<file path="config.mk">
export PLATFORM = asap7
export DESIGN_NAME = dsp_chain_sop_ctrl
export DESIGN_NICKNAME = d
export VERILOG_FILES = /design/src/rtl/dsp_chain_ctrl_pkg.sv /design/src/rtl/dsp_chain_vld_pipe.sv /design/src/rtl/dsp_chain_sop_ctrl.sv
export SDC_FILE = /design/constraint.sdc
export NUM_CORES = 1
export LEC_CHECK = 0
export BUFFER_PORTS_ARGS = -buffer_cell BUFx2_ASAP7_75t_R
export CAP_MARGIN = 20
export CORE_AREA = 1 1 22.8 31.6
export CORNER = TC
export CTS_CLUSTER_SIZE = 20
export DETAILED_ROUTE_END_ITERATION = 10
export DIE_AREA = 0 0 23.8 32.6
export PLACE_DENSITY = 0.73
export SLEW_MARGIN = 20
export SYNTH_ARGS = -nofsm -noshare
export SYNTH_HDL_FRONTEND = slang
export SYNTH_SLANG_ARGS = --single-unit
</file>
<file path="constraint.sdc">
# times in ps, capacitances in fF
create_clock -name clk -period 976 [get_ports clk]
set_clock_uncertainty 5 [all_clocks]
set_input_delay 48.8 -clock clk [delete_from_list [all_inputs] [get_ports clk]]
set_output_delay 48.8 -clock clk [all_outputs]
set_load 2 [all_outputs]
</file>
<file path="src/rtl/dsp_chain_ctrl_pkg.sv">
// Shared types and widths for the sum-of-products chain job sequencer.
package dsp_chain_ctrl_pkg;

  localparam int N_STAGE  = 4;
  localparam int A_W      = 18;
  localparam int Y_W      = 19;
  localparam int CHAIN_W  = 37;
  localparam int AX_BUS_W = N_STAGE * A_W;
  localparam int Y_BUS_W  = N_STAGE * Y_W;

  typedef enum logic [1:0] {
    ST_IDLE  = 2'd0,
    ST_FEED  = 2'd1,
    ST_DRAIN = 2'd2,
    ST_DONE  = 2'd3
  } state_t;

  // Two's-complement add overflows when both operands share a sign the sum lacks.
  function automatic logic add_ovf(input logic a_msb, input logic b_msb, input logic s_msb);
    return (a_msb == b_msb) && (s_msb != a_msb);
  endfunction

endpackage

</file>
<file path="src/rtl/dsp_chain_vld_pipe.sv">
// 1-bit delay line that marks which chain output cycles carry a real beat.
module dsp_chain_vld_pipe #(
  parameter int DEPTH = 4
) (
  input  logic clk,
  input  logic reset,
  input  logic i_vld,
  output logic o_tail
);

  logic [DEPTH-1:0] r_pipe;

  always_ff @(posedge clk) begin
    if (!reset) begin
      r_pipe <= '0;
    end else begin
      r_pipe[0] <= i_vld;
      for (int i = 1; i < DEPTH; i++) begin
        r_pipe[i] <= r_pipe[i-1];
      end
    end
  end

  assign o_tail = r_pipe[DEPTH-1];

endmodule

</file>
<file path="src/rtl/dsp_chain_sop_ctrl.sv">
// Job sequencer: feeds operand beats into the DSP chain, tracks in-flight
// results and accumulates them into one signed dot-product per job.
module dsp_chain_sop_ctrl
  import dsp_chain_ctrl_pkg::*;
#(
  parameter int CHAIN_LAT = 4,
  parameter int ACC_W     = 48,
  parameter int LEN_W     = 8
) (
  input  logic                clk,
  input  logic                reset,
  input  logic                job_start,
  input  logic [LEN_W-1:0]    job_len,
  output logic                job_busy,
  input  logic                in_valid,
  output logic                in_ready,
  input  logic [AX_BUS_W-1:0] in_ax,
  input  logic [AX_BUS_W-1:0] in_bx,
  input  logic [Y_BUS_W-1:0]  in_ay,
  input  logic [Y_BUS_W-1:0]  in_by,
  output logic [AX_BUS_W-1:0] ch_ax,
  output logic [AX_BUS_W-1:0] ch_bx,
  output logic [Y_BUS_W-1:0]  ch_ay,
  output logic [Y_BUS_W-1:0]  ch_by,
  input  logic [CHAIN_W-1:0]  ch_result,
  output logic                out_valid,
  input  logic                out_ready,
  output logic [ACC_W-1:0]    out_data,
  output logic                out_ovf,
  output state_t              o_dbg_state
);

  // Handshakes: a transfer happens on a rising edge where valid and ready are
  // both high; valid never waits on ready, and data is stable while valid holds.
  localparam int INFL_W = $clog2(CHAIN_LAT + 3);

  state_t              r_state;
  state_t              w_next;
  logic [LEN_W-1:0]    r_len;
  logic [LEN_W-1:0]    r_beat_cnt;
  logic [LEN_W-1:0]    w_beat_inc;
  logic [INFL_W-1:0]   r_inflight;
  logic [ACC_W-1:0]    r_acc;
  logic                r_ovf;
  logic [AX_BUS_W-1:0] r_ch_ax;
  logic [AX_BUS_W-1:0] r_ch_bx;
  logic [Y_BUS_W-1:0]  r_ch_ay;
  logic [Y_BUS_W-1:0]  r_ch_by;
  logic                r_ch_vld;
  logic                w_tail;
  logic                w_accept;
  logic [ACC_W-1:0]    w_ext;
  logic [ACC_W-1:0]    w_sum;
  logic                w_add_ovf;

  assign w_accept   = in_valid && (r_state == ST_FEED);
  assign w_beat_inc = r_beat_cnt + LEN_W'(1);
  assign w_ext      = ACC_W'($signed(ch_result));
  assign w_sum      = r_acc + w_ext;
  assign w_add_ovf  = add_ovf(r_acc[ACC_W-1], w_ext[ACC_W-1], w_sum[ACC_W-1]);

  // Valid bit travels alongside the registered operands, so the tail lines up
  // with the cycle the chain presents the matching result.
  dsp_chain_vld_pipe #(
    .DEPTH (CHAIN_LAT)
  ) u_vld_pipe (
    .clk    (clk),
    .reset  (reset),
    .i_vld  (r_ch_vld),
    .o_tail (w_tail)
  );

  always_comb begin
    w_next = r_state;
    case (r_state)
      ST_IDLE: begin
        if (job_start) begin
          w_next = (job_len == '0) ? ST_DONE : ST_FEED;
        end
      end
      ST_FEED: begin
        if (w_accept && (w_beat_inc == r_len)) begin
          w_next = ST_DRAIN;
        end
      end
      ST_DRAIN: begin
        if (w_tail && (r_inflight == INFL_W'(1))) begin
          w_next = ST_DONE;
        end
      end
      ST_DONE: begin
        if (out_ready) begin
          w_next = ST_IDLE;
        end
      end
      default: w_next = ST_IDLE;
    endcase
  end

  always_ff @(posedge clk) begin
    if (!reset) begin
      r_state    <= ST_IDLE;
      r_len      <= '0;
      r_beat_cnt <= '0;
      r_inflight <= '0;
      r_acc      <= '0;
      r_ovf      <= 1'b0;
      r_ch_ax    <= '0;
      r_ch_bx    <= '0;
      r_ch_ay    <= '0;
      r_ch_by    <= '0;
      r_ch_vld   <= 1'b0;
    end else begin
      r_state  <= w_next;
      r_ch_vld <= w_accept;
      // Bubbles put zero operands on the chain so they contribute nothing.
      r_ch_ax  <= w_accept ? in_ax : '0;
      r_ch_bx  <= w_accept ? in_bx : '0;
      r_ch_ay  <= w_accept ? in_ay : '0;
      r_ch_by  <= w_accept ? in_by : '0;

      case ({w_accept, w_tail})
        2'b10:   r_inflight <= r_inflight + INFL_W'(1);
        2'b01:   r_inflight <= r_inflight - INFL_W'(1);
        default: r_inflight <= r_inflight;
      endcase

      if ((r_state == ST_IDLE) && job_start) begin
        r_len      <= job_len;
        r_beat_cnt <= '0;
        r_acc      <= '0;
        r_ovf      <= 1'b0;
      end else begin
        if (w_accept) begin
          r_beat_cnt <= w_beat_inc;
        end
        if (w_tail) begin
          r_acc <= w_sum;
          if (w_add_ovf) begin
            r_ovf <= 1'b1;
          end
        end
      end
    end
  end

  assign ch_ax       = r_ch_ax;
  assign ch_bx       = r_ch_bx;
  assign ch_ay       = r_ch_ay;
  assign ch_by       = r_ch_by;
  assign in_ready    = (r_state == ST_FEED);
  assign job_busy    = (r_state != ST_IDLE);
  assign out_valid   = (r_state == ST_DONE);
  assign out_data    = r_acc;
  assign out_ovf     = r_ovf;
  assign o_dbg_state = r_state;

endmodule

</file>
* Yosys cells after proc, flatten, opt, wreduce, memory -nomap -nowiden
Cells that the tools add are included.
Widths: inputs -> output; s select.
** Storage, ports and cells
- Output and inout bits :: 350
- Register bits :: 371
- Input port bits :: 346
- Logic and storage cells :: 50
** Operators by class
- $add $sub $neg :: 4
- Equality and inequality tests :: 13
- Reductions and logical operators :: 13
- Muxes and demuxes :: 7
- Bitwise operators :: 1
** Operator list (number)
- $add 48x48->48 :: 1
- $mux 2 :: 5
- $add 8x1->8 const B :: 1
- $eq 8x8->1 :: 1
- $logic_not 8->1 :: 1
- $pmux 2 s4 :: 1
- $eq 2x2->1 const B :: 3
- $pmux 3 s2 :: 1
- $logic_and 1x1->1 :: 5
- $eq 2x1->1 const B :: 2
- $ne 2x1->1 const B :: 2
- $ne 2x2->1 const B :: 2
- $reduce_and 2->1 :: 2
- $reduce_and 4->1 :: 1
- $reduce_bool 2->1 :: 2
- $add 3x1->3 const B :: 1
- $eq 3x1->1 const B :: 1
- $sub 3x1->3 const B :: 1
- $logic_not 2->1 :: 1
- $reduce_or 2->1 :: 1
- $eq 1x1->1 :: 1
- $ne 1x1->1 :: 1
- $not 1->1 :: 1

* Longest topological paths before layout
Gate-level depths: netlist (run 1).
- Depth after elaboration :: 5
- Gate-level depth with buffers :: 13

* Cells and area by module
Synthesis (run 1) repeated with hierarchy kept, for this count alone.
** Second synthesis, totals
- Cells, all modules :: 1869
- Area total of the unflattened synthesis :: 238.645 sq um
** By module, submodules not included
- dsp_chain_sop_ctrl :: times used 1, seq. area each 107.017 sq um, area an instance 236.954 sq um, cells each 1857
- dsp_chain_vld_pipe :: times used 1, seq. area each 1.166 sq um, area an instance 1.691 sq um, cells each 12

* Worst setup path after synthesis (run 1)
Ideal clock, no wire load.
- Path kind :: flip-flop to flip-flop
- From :: register r_acc[0], in the netlist out_data[0]
- To :: register r_acc[36], in the netlist out_data[36]
- Cell stages (with the launch flop) :: 14
- Slack :: 554.2 ps
- Clock period less this slack :: 421.8 ps
- Arrival :: 396.2 ps
- Buffers on the path :: 0
- Setup time :: 20.6 ps
- Path through :: DFFHQNx1 INVx2 AND2x2 FAx1 INVx1 MAJx2 MAJx2 AO21x2 AND2x2 OA21x2 OA211x2 OA21x2 OR4x1 NAND2x1
** On the way
- Word-level cells in the longest chain between the ends :: 1
** RTL lines
- from (decl) :: RTL line dsp_chain_sop_ctrl.sv:43 : logic [ACC_W-1:0] r_acc;
- from (signal assigned) :: RTL line dsp_chain_sop_ctrl.sv:138 : r_acc <= w_sum;
- $add 48x48->48 :: RTL line dsp_chain_sop_ctrl.sv:59 : assign w_sum = r_acc + w_ext;
No other way between the ends.
A chain may end at the register's enable or synchronous reset.

* Worst setup path after layout (run 1)
- From :: register r_state[0], in the netlist o_dbg_state[0]
- To :: register r_ch_by[64], in the netlist ch_by[64]
** On the way
- Word-level cells in the longest chain between the ends :: 3
** RTL lines
- from (decl) :: RTL line dsp_chain_sop_ctrl.sv:37 : state_t r_state;
- from (signal assigned) :: RTL line dsp_chain_sop_ctrl.sv:114 : r_state <= w_next;
- $eq 2x1->1 :: RTL line dsp_chain_sop_ctrl.sv:56 : assign w_accept = in_valid && (r_state == ST_FEED);
- $logic_and 1x1->1 :: RTL line dsp_chain_sop_ctrl.sv:56
- $reduce_and 2->1 (no source line)
- to (signal assigned) :: RTL line dsp_chain_sop_ctrl.sv:120 : r_ch_by <= w_accept ? in_by : '0;
- to (decl) :: RTL line dsp_chain_sop_ctrl.sv:48 : logic [Y_BUS_W-1:0] r_ch_by;
No other way between the ends.

==> results.md, run 1 <==
- Outcome: finished clean
- CP most frequent cell: AND2x2
- Final min period: 483 ps
- Die height: between 30 and 40 um
- Final setup fails: 0
- Fin. Hold Viols: 0
- Slew margin rel.: 0.196
- Cell Rows: around 110
- CTS root buf: BUFx8
- Clock transition at the registers of the reported paths: about 19 ps
- Initial core utilization: 0.355
- Power density over cell area: between 2000 and 3000 nW/um2
- Seq pwr share: 0.484
- GRT overflow: 0
- CTS Sinks: between 300 and 400
- Peak supply drop: ~0.0028 V
- Io pins: 696
- DRT iter0 DRCs: 400
- CP max stage delay: ~76 ps
- Mapped cell area: 236 um2
- DP HPWL: 5780 um
- Worst-path cell chain: INVx1, AND2x2, AND3x1, BUFx3, BUFx10, AND2x2, BUFx2
- Syn Nets: 2190
- FF+latch count, synth: around 370
- WL M4: 1460 um
- Chip width: ~24 um
- Antenna-violating nets left: 0
- Placement Cell Area: ~290 um2
- Gate Count Post-Synth: between 1500 and 2000
- Commonest non-fill, non-tap cell in the layout: BUFx2
- Total number of vias: 23500
- Sw Share: 0.249
- Antenna diodes: 0
- Max_cap viols: 0
- Num CTS Buffers: 23
- Final period util: 0.495
- Pint: between 700 and 800 uW
- Ys async rst share: 0
- Core area: between 600 and 700 um2
- WL final: 9240 um
- Avg Cell Area, Syn: ~0.13 um2
- TritonCTS clock tree: done
- Synth unique cells: between 40 and 50
- TNS Setup: 0 ps
- Routed wire length per instance: 2.53 um
- Top FF cell, synth: DFFHQNx1
- Hold crit path type: in2reg
- M2 Wirelength: 2610 um
- Total Routing Usage GR: 0.122
- Clock network power share: 0.355
- Final-report max-slew violation count: 0
- Worst endpoint required time: approximately 1100 ps
- Largest net degree at the start of global routing: roughly 150
- Crit path DAT: approximately 560 ps
- Most frequent cells in the layout: 1613 x BUFx2, 392 x AND2x2, 370 x DFFHQNx1
- Nature of the critical path endpoint: register
- Leak pwr: a little under 400 nW
- RePlAce Congestion: 0.633
- Fin nets: 3755
- RSZ-0062 raised after global routing: no
- Vias per inst: around 6.4
- Pre-Repair DR Iteration Count: 6
- Final worst setup slack: approximately 490 ps
- Synth warn: 1
- Die ar.: 776 um2
- Dpl ws: about 470 ps
- Post-route design area: ~370 um2
- Deepest clock path buffer count: 3
- Worst setup SP type: register
- First-pass GRT wire length: 11800 um
- CP max-delay cell: DFFHQNx1
- Fillers: between 2000 and 3000
- Worst slew pin tran: between 200 and 300 ps
- P_sw: 244 uW
- Buffers on Ports: between 600 and 700
- Crit-path max FO: 145
- Combinational share of power: 0.161
- Share of cells above drive strength 1: 0.667
- M3 wire length: roughly 4600 um
- Hold buffer count at cts: 549
- Achievable Freq: slightly above 2000 MHz
- Post-CTS Resized: 0
- DRC: 0
- H-Tree Depth: 1
- WS Path Type: reg2reg
- Setup Fix Bufs, Post-CTS: 0
- Skew-Pair Late Insertion Delay: 101 ps
- Sequential fraction of the synthesis area: 0.458
- Vias in the first global route: approximately 21000
- P&R area growth vs syn: 54.7%
## through the flow
stage	util	hold WS, ps	power, mW	instances
finish	0.550	1.69	0.979	3648
global route	0.550	-1.22	0.995	3648
CTS	0.509	-41.2	0.946	3286
detailed placement	0.435	52.4	0.587	2698
global placement	0.435	52.4	0.586	2698
floorplan	-	50.8	0.543	1843
## state kept, by name, indices dropped and copies added, names as in the netlist
| register | flops |
|---|---|
| u_vld_pipe.r_pipe | 4 |
| out_data | 48 |
| o_dbg_state | 2 |
| ch_bx | 72 |
| ch_ay | 76 |
| ch_by | 76 |
| out_ovf | 1 |
| r_inflight | 3 |
| r_ch_vld | 1 |
| ch_ax | 72 |
| r_beat_cnt | 8 |
| r_len | 8 |
## critical path, delay by kind of cell, from the launching register on
kind | cells | cell delay, ps
buffers and inverters | 4 | 157
DFF | 1 | 76
and+or+nand+nor | 3 | 131
## cells in the mapped netlist, drive strengths merged (15+ instances only)
cell type	instances	area [um2]
OR3	49	4.30
OA21	35	3.57
INV	390	17.5
NOR2	17	1.49
AO22	15	1.97
XNOR2	73	11.8
AO21	60	5.29
DFFHQN	371	108
AND2	395	34.7
BUF	70	5.13
NAND2	47	4.17
OR2	28	2.45
XOR2	15	2.41
AND3	72	6.33
OAI21	40	4.67
OA211	30	3.50
AND4	24	2.45
## power groups by stage
| stage | registers [mW] | logic [mW] | clock network, mW |
|---|---|---|---|
| finish | 0.473 | 0.158 | 0.347 |
| global route | 0.473 | 0.162 | 0.360 |
| CTS | 0.474 | 0.129 | 0.344 |
| detailed placement | 0.488 | 0.0983 | 0 |
| global placement | 0.488 | 0.0975 | 0 |
| floorplan | 0.487 | 0.0559 | 0 |
## final timing paths
path                                        start                               to  slack [ps]  cells after the start
hold / removal                      ch_result[14]        out_data[14]$_SDFFE_PP0P_           2                      4
hold reg to reg   u_vld_pipe.r_pipe[2]$_SDFF_PN0_  u_vld_pipe.r_pipe[3]$_SDFF_PN0_          53                      2
setup / recovery      o_dbg_state[0]$_SDFFE_PN0P_             ch_by[64]$_SDFF_PN0_         493                      7
setup reg to reg      o_dbg_state[0]$_SDFFE_PN0P_             ch_by[64]$_SDFF_PN0_         493                      7
## layer usage
layer | global-route usage | vias to the layer above | part of all wire
M7 | 0.00149 | - | 0.0035
M6 | 0.00308 | 14 | 0.0015
M5 | 0.0524 | 22 | 0.059
M4 | 0.0859 | 470 | 0.16
M3 | 0.255 | 2085 | 0.50
M2 | 0.204 | 12100 | 0.28
M1 | - | 8830 | -
## layout make-up
| cell class | count | area, um2 | share of cell area |
|---|---|---|---|
| clock buffers | 36 | 8.19 | 0.0224 |
| clock inverters | 3 | 0.919 | 0.00252 |
| inverters | 390 | 17.5 | 0.0479 |
| multi-input cells | 1012 | 105 | 0.288 |
| flip-flops and latches | 371 | 108 | 0.296 |
| well taps | 226 | 6.59 | 0.0181 |
| repair buffers | 1610 | 118 | 0.325 |
## cells by family (layout without fill, tap and decap cells)
group	count (synthesis)	in the layout	synth area share
buffers and inverters	460	2039	0.0958
AOI/OAI and AO/OA	245	245	0.124
and+or+nand+nor	668	668	0.256
DFF	371	371	0.458
xor gates and xnor gates	88	88	0.0600
adders and majority gates	11	11	0.00642
Power figures use the tool's default switching activity.
==> run 2, diff against run 1 <==
--- a/config.mk
+++ b/config.mk
@@ -5,14 +5,15 @@
 export SDC_FILE = /design/constraint.sdc
 export NUM_CORES = 1
 export LEC_CHECK = 0
+export ABC_AREA = 1
 export BUFFER_PORTS_ARGS = -buffer_cell BUFx2_ASAP7_75t_R
 export CAP_MARGIN = 20
-export CORE_AREA = 1 1 22.8 31.6
+export CORE_AREA = 1 1 23.2 32.2
 export CORNER = TC
 export CTS_CLUSTER_SIZE = 20
 export DETAILED_ROUTE_END_ITERATION = 10
-export DIE_AREA = 0 0 23.8 32.6
-export PLACE_DENSITY = 0.73
+export DIE_AREA = 0 0 24.2 33.2
+export PLACE_DENSITY = 0.75
 export SLEW_MARGIN = 20
 export SYNTH_ARGS = -nofsm -noshare
 export SYNTH_HDL_FRONTEND = slang
==> constraint.sdc (replaced) <==
# times in ps, capacitances in fF
create_clock -name clk -period 440 [get_ports clk]
set_clock_uncertainty 5 [all_clocks]
set_input_delay 22 -clock clk [delete_from_list [all_inputs] [get_ports clk]]
set_output_delay 22 -clock clk [all_outputs]
set_load 2 [all_outputs]
==> run 2 against run 1 <==
Net effect:
- core utilization increased by 3.4 points
- largest power group unchanged
- via count increased by 12%
- sequential share of layout area decreased by 2.7 points
- worst hold slack improved by 2.0 ps
- total power increased to 2.9 times the previous value
- synthesized cell count increased by 7.8%
- sequential power increased to 2.6 times the previous value
- fmax increased by 23%
==> results.md, run 2 <==
- Achievable Freq: 2540 MHz (was 2070 MHz)
- P_sw: 851 uW (was 244 uW)
- Worst-path cell chain: NOR3x2, NAND3x2, NOR3x1, XOR2x2, XNOR2x2, AOI21x1, AOI211x1, BUFx2, NOR2x1, BUFx2 (was INVx1, AND2x2, AND3x1, BUFx3, BUFx10, AND2x2, BUFx2)
- Fin nets: 4285 (was 3755)
- CTS root buf: BUFx8 (unchanged)
- Pre-Repair DR Iteration Count: 6 (unchanged)
- WL final: 11200 um (was 9240 um)
- Clock transition at the registers of the reported paths: 17 ps (was 19 ps)
- GRT overflow: 0 (unchanged)
- FF+latch count, synth: 371 (unchanged)
- Synth unique cells: 36 (was 44)
- Fillers: 2644 (was 2510)
- Power density over cell area: 7120 nW/um2 (was 2680 nW/um2)
- Routed wire length per instance: 2.69 um (was 2.53 um)
- Final-report max-slew violation count: 0 (unchanged)
- Hold crit path type: in2reg (unchanged)
- Final worst setup slack: 47.0 ps (was 493 ps)
- DRC: 0 (unchanged)
- Dpl ws: 76.4 ps (was 466 ps)
- Leak pwr: 412 nW (was 387 nW)
- Hold path depth: 6 (was 4)
- Crit-path max FO: 9 (was 145)
- Skew-Pair Late Insertion Delay: 98 ps (was 101 ps)
- Synth cell count leaders: 475 x INVx1, 371 x DFFHQNx1, 330 x AND2x2 (was 392 x AND2x2, 371 x DFFHQNx1, 365 x INVx1)
- Bufs and invs on worst path: 2 (was 4)
- DP HPWL: 6450 um (was 5780 um)
- Post-layout util: 0.584 (was 0.550)
- H-Tree Depth: 1 (unchanged)
- Synth area leader: DFFHQNx1 (unchanged)
- Avg Cell Area, Syn: 0.123 um2 (was 0.128 um2)
- Sw Share: 0.298 (was 0.249)
- Combinational share of power: 0.297 (was 0.161)
- Antenna-violating nets left: 0 (unchanged)
- Outcome: finished clean (unchanged)
- WS Path Type: reg2reg (unchanged)
- Crit path DAT: 473 ps (was 559 ps)
- Worst endpoint required time: 520 ps (was 1052 ps)
- DRT iter0 DRCs: 421 (was 400)
- Vias in the first global route: 21600 (was 21100)
- Pint: 2.01 mW (was 735 uW)
- Share of cells above drive strength 1: 0.654 (was 0.667)
- Final setup fails: 0 (unchanged)
- Count leader, synth: INVx1 (was AND2x2)
- Initial core utilization: 0.357 (was 0.355)
- Most frequent cells in the layout: 1974 x BUFx2, 475 x INVx1, 370 x DFFHQNx1 (was 1613 x BUFx2, 392 x AND2x2, 370 x DFFHQNx1)
- Die height: 33.2 um (was 32.6 um)
- Ys async rst share: 0 (unchanged)
- Mapped cell area: 245 um2 (was 236 um2)
- R2r worst-path depth: 10 (was 7)
- Deepest clock path buffer count: 3 (unchanged)
- Core area: 687 um2 (was 664 um2)
- Chip width: 24.2 um (was 23.8 um)
- Synth area leaders: DFFHQNx1 44%, AND2x2 12%, INVx1 8.5% (was DFFHQNx1 46%, AND2x2 15%, INVx1 6.8%)
- Setup slack, reg-to-reg: 47 ps (was 493 ps)
- Largest net degree at the start of global routing: 76 (was 146)
- Final period util: 0.893 (was 0.495)
- Nature of the critical path endpoint: register (unchanged)
- Die ar.: 803 um2 (was 776 um2)
- CP most frequent cell: BUFx2 (was AND2x2)
- Total number of vias: 26400 (was 23500)
- TritonCTS clock tree: done (unchanged)
- Sequential fraction of the synthesis area: 0.441 (was 0.458)
- Fin. Hold Viols: 0 (unchanged)
- Antenna diodes: 0 (unchanged)
- P&R area growth vs syn: 63.8% (was 54.7%)
- Num CTS Buffers: 23 (unchanged)
- RePlAce Congestion: 0.633 (about the same)
- Non-Filler Instances: 4174 (was 3648)
- Final min period: 393 ps (was 483 ps)
- Syn Nets: 2333 (was 2190)
- Clock network power share: 0.277 (was 0.355)
- Gate Count Post-Synth: 1986 (was 1843)
- M3 wire length: 5520 um (was 4580 um)
- Peak supply drop: 0.00371 V (was 0.00276 V)
- Placed instance count: 2865 (was 2698)
- CP delay by family, top: simple AND/OR/NAND/NOR gates (was buffers and inverters)
- Max_cap viols: 0 (unchanged)
- CP max-delay cell: DFFHQNx1 (unchanged)
- Top layer in use: M7 (unchanged)
- WL M4: 1710 um (was 1460 um)
- Worst setup SP type: register (unchanged)
- Io pins: 696 (unchanged)
- Total Routing Usage GR: 0.132 (was 0.122)
- First-pass GRT wire length: 12700 um (was 11800 um)
- Top FF cell, synth: DFFHQNx1 (unchanged)
- Levels on crit path: 10 (was 7)
- Vias per inst: 6.32 (was 6.44)
- CTS Sinks: 371 (unchanged)
- Cell Rows: 115 (was 113)
- Buffers on Ports: 695 (unchanged)
- CP max stage delay: 100 ps (was 76 ps)
- Commonest non-fill, non-tap cell in the layout: BUFx2 (unchanged)
- Slew margin rel.: 0.245 (was 0.196)
- TNS Setup: 0 ps (unchanged)
- RSZ-0062 raised after global routing: no (unchanged)
- Seq pwr share: 0.426 (was 0.484)
- Synth warn: 1 (unchanged)
- Post-synth top area share: 0.441 (was 0.458)
- M2 Wirelength: 3010 um (was 2610 um)
- Worst slew pin tran: 242 ps (was 257 ps)
run 2: cell type report:
cell class	count	area [um2]	share of cell area
Timing Repair Buffer	1985	145	0.361
Multi-Input combinational cell	1071	111	0.276
Sequential cell	371	108	0.270
Inverter	486	21.4	0.0534
Clock buffer	28	8.30	0.0207
Tap cell	230	6.71	0.0167
Clock inverter	3	0.831	0.00207
run 2: per-layer routing:
| layer | vias to the layer above | global-route usage |
|---|---|---|
| M1 | 9718 | - |
| M2 | 13300 | 0.207 |
| M3 | 2616 | 0.282 |
| M4 | 729 | 0.0864 |
| M5 | 14 | 0.0698 |
| M6 | 2 | 0.000930 |
| M7 | - | 0 |
run 2: repair_timing:
action / 4_1_cts / 5_1_grt
setup endpoints to repair: 0 / 0
hold endpoints to repair: 341 / 339
hold buffers: 582 / 696
gates resized for setup: 0 / 0
setup buffers: 0 / 0
run 2: kinds of logic after synthesis:
group,Yosys count,share of synthesized area
xor+xnor,94,0.0617
compound gates,348,0.156
flops,371,0.441
buf+inv,544,0.106
simple gates,627,0.234
fa+ha+maj,2,0.00137
run 2: worst paths after layout:
kind                                                       from                              end
worst min-delay path                                  in_ax[44]             ch_ax[44]$_SDFF_PN0_
worst min register to register  u_vld_pipe.r_pipe[2]$_SDFF_PN0_  u_vld_pipe.r_pipe[3]$_SDFF_PN0_
worst max-delay path                 r_beat_cnt[0]$_SDFFE_PP0P_      o_dbg_state[0]$_SDFFE_PN0P_
worst max register to register       r_beat_cnt[0]$_SDFFE_PP0P_      o_dbg_state[0]$_SDFFE_PN0P_
run 2: power by group through the flow:
stage	Sequential [mW]	Clock (mW)	Combinational (mW)
5_1_grt	1.22	0.813	0.870
4_1_cts	1.21	0.776	0.678
2_1_floorplan	1.23	0	0.399
6_report	1.22	0.793	0.849
3_5_place_dp	1.24	0	0.572
3_3_place_gp	1.24	0	0.571
run 2: tightest hold or removal path: stages:
cell    delay (ps)
BUFx2           15
BUFx2           18
BUFx2           17
BUFx2           17
AND2x2          18
BUFx2           18
run 2: metrics by stage:
| step | area [um2] | total power, mW | hold WS [ps] |
|---|---|---|---|
| after floorplan | 245 | 1.63 | 24.0 |
| after global placement | 299 | 1.81 | 38.9 |
| after detailed placement | 299 | 1.81 | 39.3 |
| after CTS | 351 | 2.66 | -66.9 |
| after global routing | 401 | 2.90 | -1.37 |
| final | 401 | 2.86 | 3.67 |
==> run 3, diff against run 2 <==
--- a/config.mk
+++ b/config.mk
@@ -8,11 +8,11 @@
 export ABC_AREA = 1
 export BUFFER_PORTS_ARGS = -buffer_cell BUFx2_ASAP7_75t_R
 export CAP_MARGIN = 20
-export CORE_AREA = 1 1 23.2 32.2
+export CORE_AREA = 1 1 32.3 23.2
 export CORNER = TC
 export CTS_CLUSTER_SIZE = 20
 export DETAILED_ROUTE_END_ITERATION = 10
-export DIE_AREA = 0 0 24.2 33.2
+export DIE_AREA = 0 0 33.3 24.2
 export PLACE_DENSITY = 0.75
 export SLEW_MARGIN = 20
 export SYNTH_ARGS = -nofsm -noshare
==> run 3 against run 2 <==
Net effect:
- the run now ends with hold timing unresolved
- sequential cell count unchanged
- sequential share of layout area increased by 0.19 points
- non-clock buffer count decreased by 11
- worst setup slack improved by 0.24 ps
- worst hold slack got worse by 19 ps
- register-to-register slack about the same
- design area decreased by 0.68%
- total power decreased by 2.8%
- first-iteration DRC count decreased by 6.9%
- critical path depth decreased by 3
- die area increased by 0.30%
- core utilization decreased by 0.088 points
- critical path type unchanged
- largest power group unchanged
==> results.md, run 3 (synthesized netlist as in run 2, its figures left out) <==
- Setup Fix Bufs, Post-CTS: 0 (unchanged)
- Nature of the critical path endpoint: register (unchanged)
- Vias in the first global route: 20900 (was 21600)
- Fin. Hold Viols: 48 (was 0)
- Setup slack, reg-to-reg: 47 ps (about the same)
- Dpl ws: 74.6 ps (was 76.4 ps)
- TritonCTS clock tree: done (unchanged)
- TNS Setup: 0 ps (unchanged)
- Fin nets: 4273 (was 4285)
- Num CTS Buffers: 22 (was 23)
- Placement Cell Area: 298 um2 (was 299 um2)
- R2r startpoint: o_dbg_state[0]$_SDFFE_PN0P_ (was r_beat_cnt[0]$_SDFFE_PP0P_)
- Worst slew pin tran: 229 ps (was 242 ps)
- WL final: 10600 um (was 11200 um)
- P&R area growth vs syn: 62.7% (was 63.8%)
- Largest net degree at the start of global routing: 76 (unchanged)
- Achievable Freq: 2550 MHz (was 2540 MHz)
- Die ar.: 806 um2 (was 803 um2)
- R2r worst-path depth: 7 (was 10)
- Io pins: 696 (unchanged)
- Max_cap viols: 0 (unchanged)
- Final worst setup slack: 47.2 ps (was 47.0 ps)
- Post-route design area: 399 um2 (was 401 um2)
- GRT overflow: 0 (unchanged)
- Slew margin rel.: 0.286 (was 0.245)
- Clock network power share: 0.261 (was 0.277)
- Deepest clock path buffer count: 3 (unchanged)
- Final-report max-slew violation count: 0 (unchanged)
- Cell Rows: 81 (was 115)
- Worst setup SP type: register (unchanged)
- CTS root buf: BUFx8 (unchanged)
- Crit-path max FO: 75 (was 9)
- DRC: 0 (unchanged)
- Peak supply drop: 0.00430 V (was 0.00371 V)
- Routed wire length per instance: 2.56 um (was 2.69 um)
- Most frequent cells in the layout: 1967 x BUFx2, 475 x INVx1, 370 x DFFHQNx1 (was 1974 x BUFx2, 475 x INVx1, 370 x DFFHQNx1)
- Outcome: finished with violations (was finished clean)
- Failing checks: hold timing
- Core area: 684 um2 (was 687 um2)
- Combinational share of power: 0.301 (was 0.297)
- RePlAce Congestion: 0.622 (was 0.633)
- Pre-Repair DR Iteration Count: 4 (was 6)
- Post-layout util: 0.583 (was 0.584)
- DP HPWL: 6020 um (was 6450 um)
- Total number of vias: 25900 (was 26400)
- Hold crit path type: in2reg (unchanged)
- Sw Share: 0.299 (was 0.298)
- Worst r2r dst: ch_by[9]$_SDFF_PN0_ (was o_dbg_state[0]$_SDFFE_PN0P_)
- Final setup fails: 0 (unchanged)
- Min-Delay Endpoint: ch_ay[29]$_SDFF_PN0_ (was ch_ax[44]$_SDFF_PN0_)
- Fillers: 2765 (was 2644)
- WS Path Type: reg2reg (unchanged)
- Clock transition at the registers of the reported paths: 17 ps (about the same)
- Pint: 1.95 mW (was 2.01 mW)
- Antenna diodes: 0 (unchanged)
- WHS: -15.1 ps (was 3.67 ps)
- Skew-Pair Late Insertion Delay: 103 ps (was 98 ps)
- Crit path DAT: 475 ps (was 473 ps)
- Vias per inst: 6.26 (was 6.32)
- Die height: 24.2 um (was 33.2 um)
- Antenna-violating nets left: 0 (unchanged)
- Power density over cell area: 6970 nW/um2 (was 7120 nW/um2)
- RSZ-0062 raised after global routing: no (unchanged)
- Share of cells above drive strength 1: 0.653 (was 0.654)
- Commonest non-fill, non-tap cell in the layout: BUFx2 (unchanged)
- First-pass GRT wire length: 12200 um (was 12700 um)
- Worst endpoint required time: 522 ps (was 520 ps)
- Buffers on Ports: 695 (unchanged)
- Final min period: 393 ps (about the same)
- Final period util: 0.893 (about the same)
- H-Tree Depth: 1 (unchanged)
- Seq pwr share: 0.438 (was 0.426)
- Worst min-delay path startpoint: in_ay[29] (was in_ax[44])
- Initial core utilization: 0.358 (was 0.357)
- Leak pwr: 409 nW (was 412 nW)
- Total Routing Usage GR: 0.123 (was 0.132)
- Hold path depth: 5 (was 6)
- CTS Sinks: 371 (unchanged)
- Chip width: 33.3 um (was 24.2 um)
- P_sw: 830 uW (was 851 uW)
- DRT iter0 DRCs: 392 (was 421)
==> run 3: cell types whose count changed in the layout (fill, tap and decap cells not counted), sizes merged <==
| cell | previous run | this run |
|---|---|---|
| CKINVDC | 2 | 1 |
| INV | 487 | 486 |
| BUF | 2013 | 2005 |
==> run 3: layer usage <==
metal / vias to the layer above / routed length [um] / GRT usage
M7: - / 29 / 0
M6: 16 / 42 / 0.00568
M5: 34 / 1040 / 0.0705
M4: 684 / 1720 / 0.0804
M3: 2496 / 4720 / 0.224
M2: 13000 / 3050 / 0.232
M1: 9696 / - / -
==> run 3: final cells by class <==
cell class                      instances  area, um2  area share
Multi-Input combinational cell       1071        111       0.278
Tap cell                              203       5.92      0.0148
Timing Repair Buffer                 1974        144       0.362
Clock inverter                          1      0.554     0.00139
Sequential cell                       371        108       0.271
Inverter                              486       21.4      0.0537
Clock buffer                           31       7.41      0.0186
==> run 3: what timing repair did <==
item                                   4_1_cts  5_1_grt
endpoints found under the hold margin      346      343
setup endpoints to repair                    0        0
hold buffers                               576      690
resized for setup                            0        0
==> run 3: through the flow <==
| stage | power [mW] | cells |
|---|---|---|
| 2_1_floorplan | 1.63 | 1986 |
| 5_1_grt | 2.83 | 4137 |
| 6_report | 2.78 | 4137 |
| 3_3_place_gp | 1.81 | 2839 |
| 4_1_cts | 2.59 | 3447 |
| 3_5_place_dp | 1.81 | 2839 |
==> run 3: how the worst max path moves through the flow <==
stage	start	slack (ps)	to
6_report	o_dbg_state[0]$_SDFFE_PN0P_	47	ch_by[9]$_SDFF_PN0_
2_1_floorplan	out_data[1]$_SDFFE_PP0P_	94	out_data[24]$_SDFFE_PP0P_
5_1_grt	r_beat_cnt[0]$_SDFFE_PP0P_	33	o_dbg_state[0]$_SDFFE_PN0P_
4_1_cts	out_data[1]$_SDFFE_PP0P_	77	out_data[24]$_SDFFE_PP0P_
3_5_place_dp	out_data[1]$_SDFFE_PP0P_	75	out_data[24]$_SDFFE_PP0P_
3_3_place_gp	out_data[1]$_SDFFE_PP0P_	78	out_data[24]$_SDFFE_PP0P_
==> run 3: power by group through the flow <==
stage | logic [mW] | clock network, mW | registers, mW
2_1_floorplan | 0.399 | 0 | 1.23
3_3_place_gp | 0.566 | 0 | 1.24
3_5_place_dp | 0.567 | 0 | 1.24
4_1_cts | 0.672 | 0.710 | 1.21
5_1_grt | 0.862 | 0.749 | 1.22
6_report | 0.836 | 0.725 | 1.22
==> run 3: worst max-delay path: stages, from the launching register on <==
cell and delay (ps):
DFFHQNx1 78, INVx1 25, NAND3x1 39, NOR2x1 23, BUFx6f 33, BUFx10 50, AND2x2 46, BUFx2 20
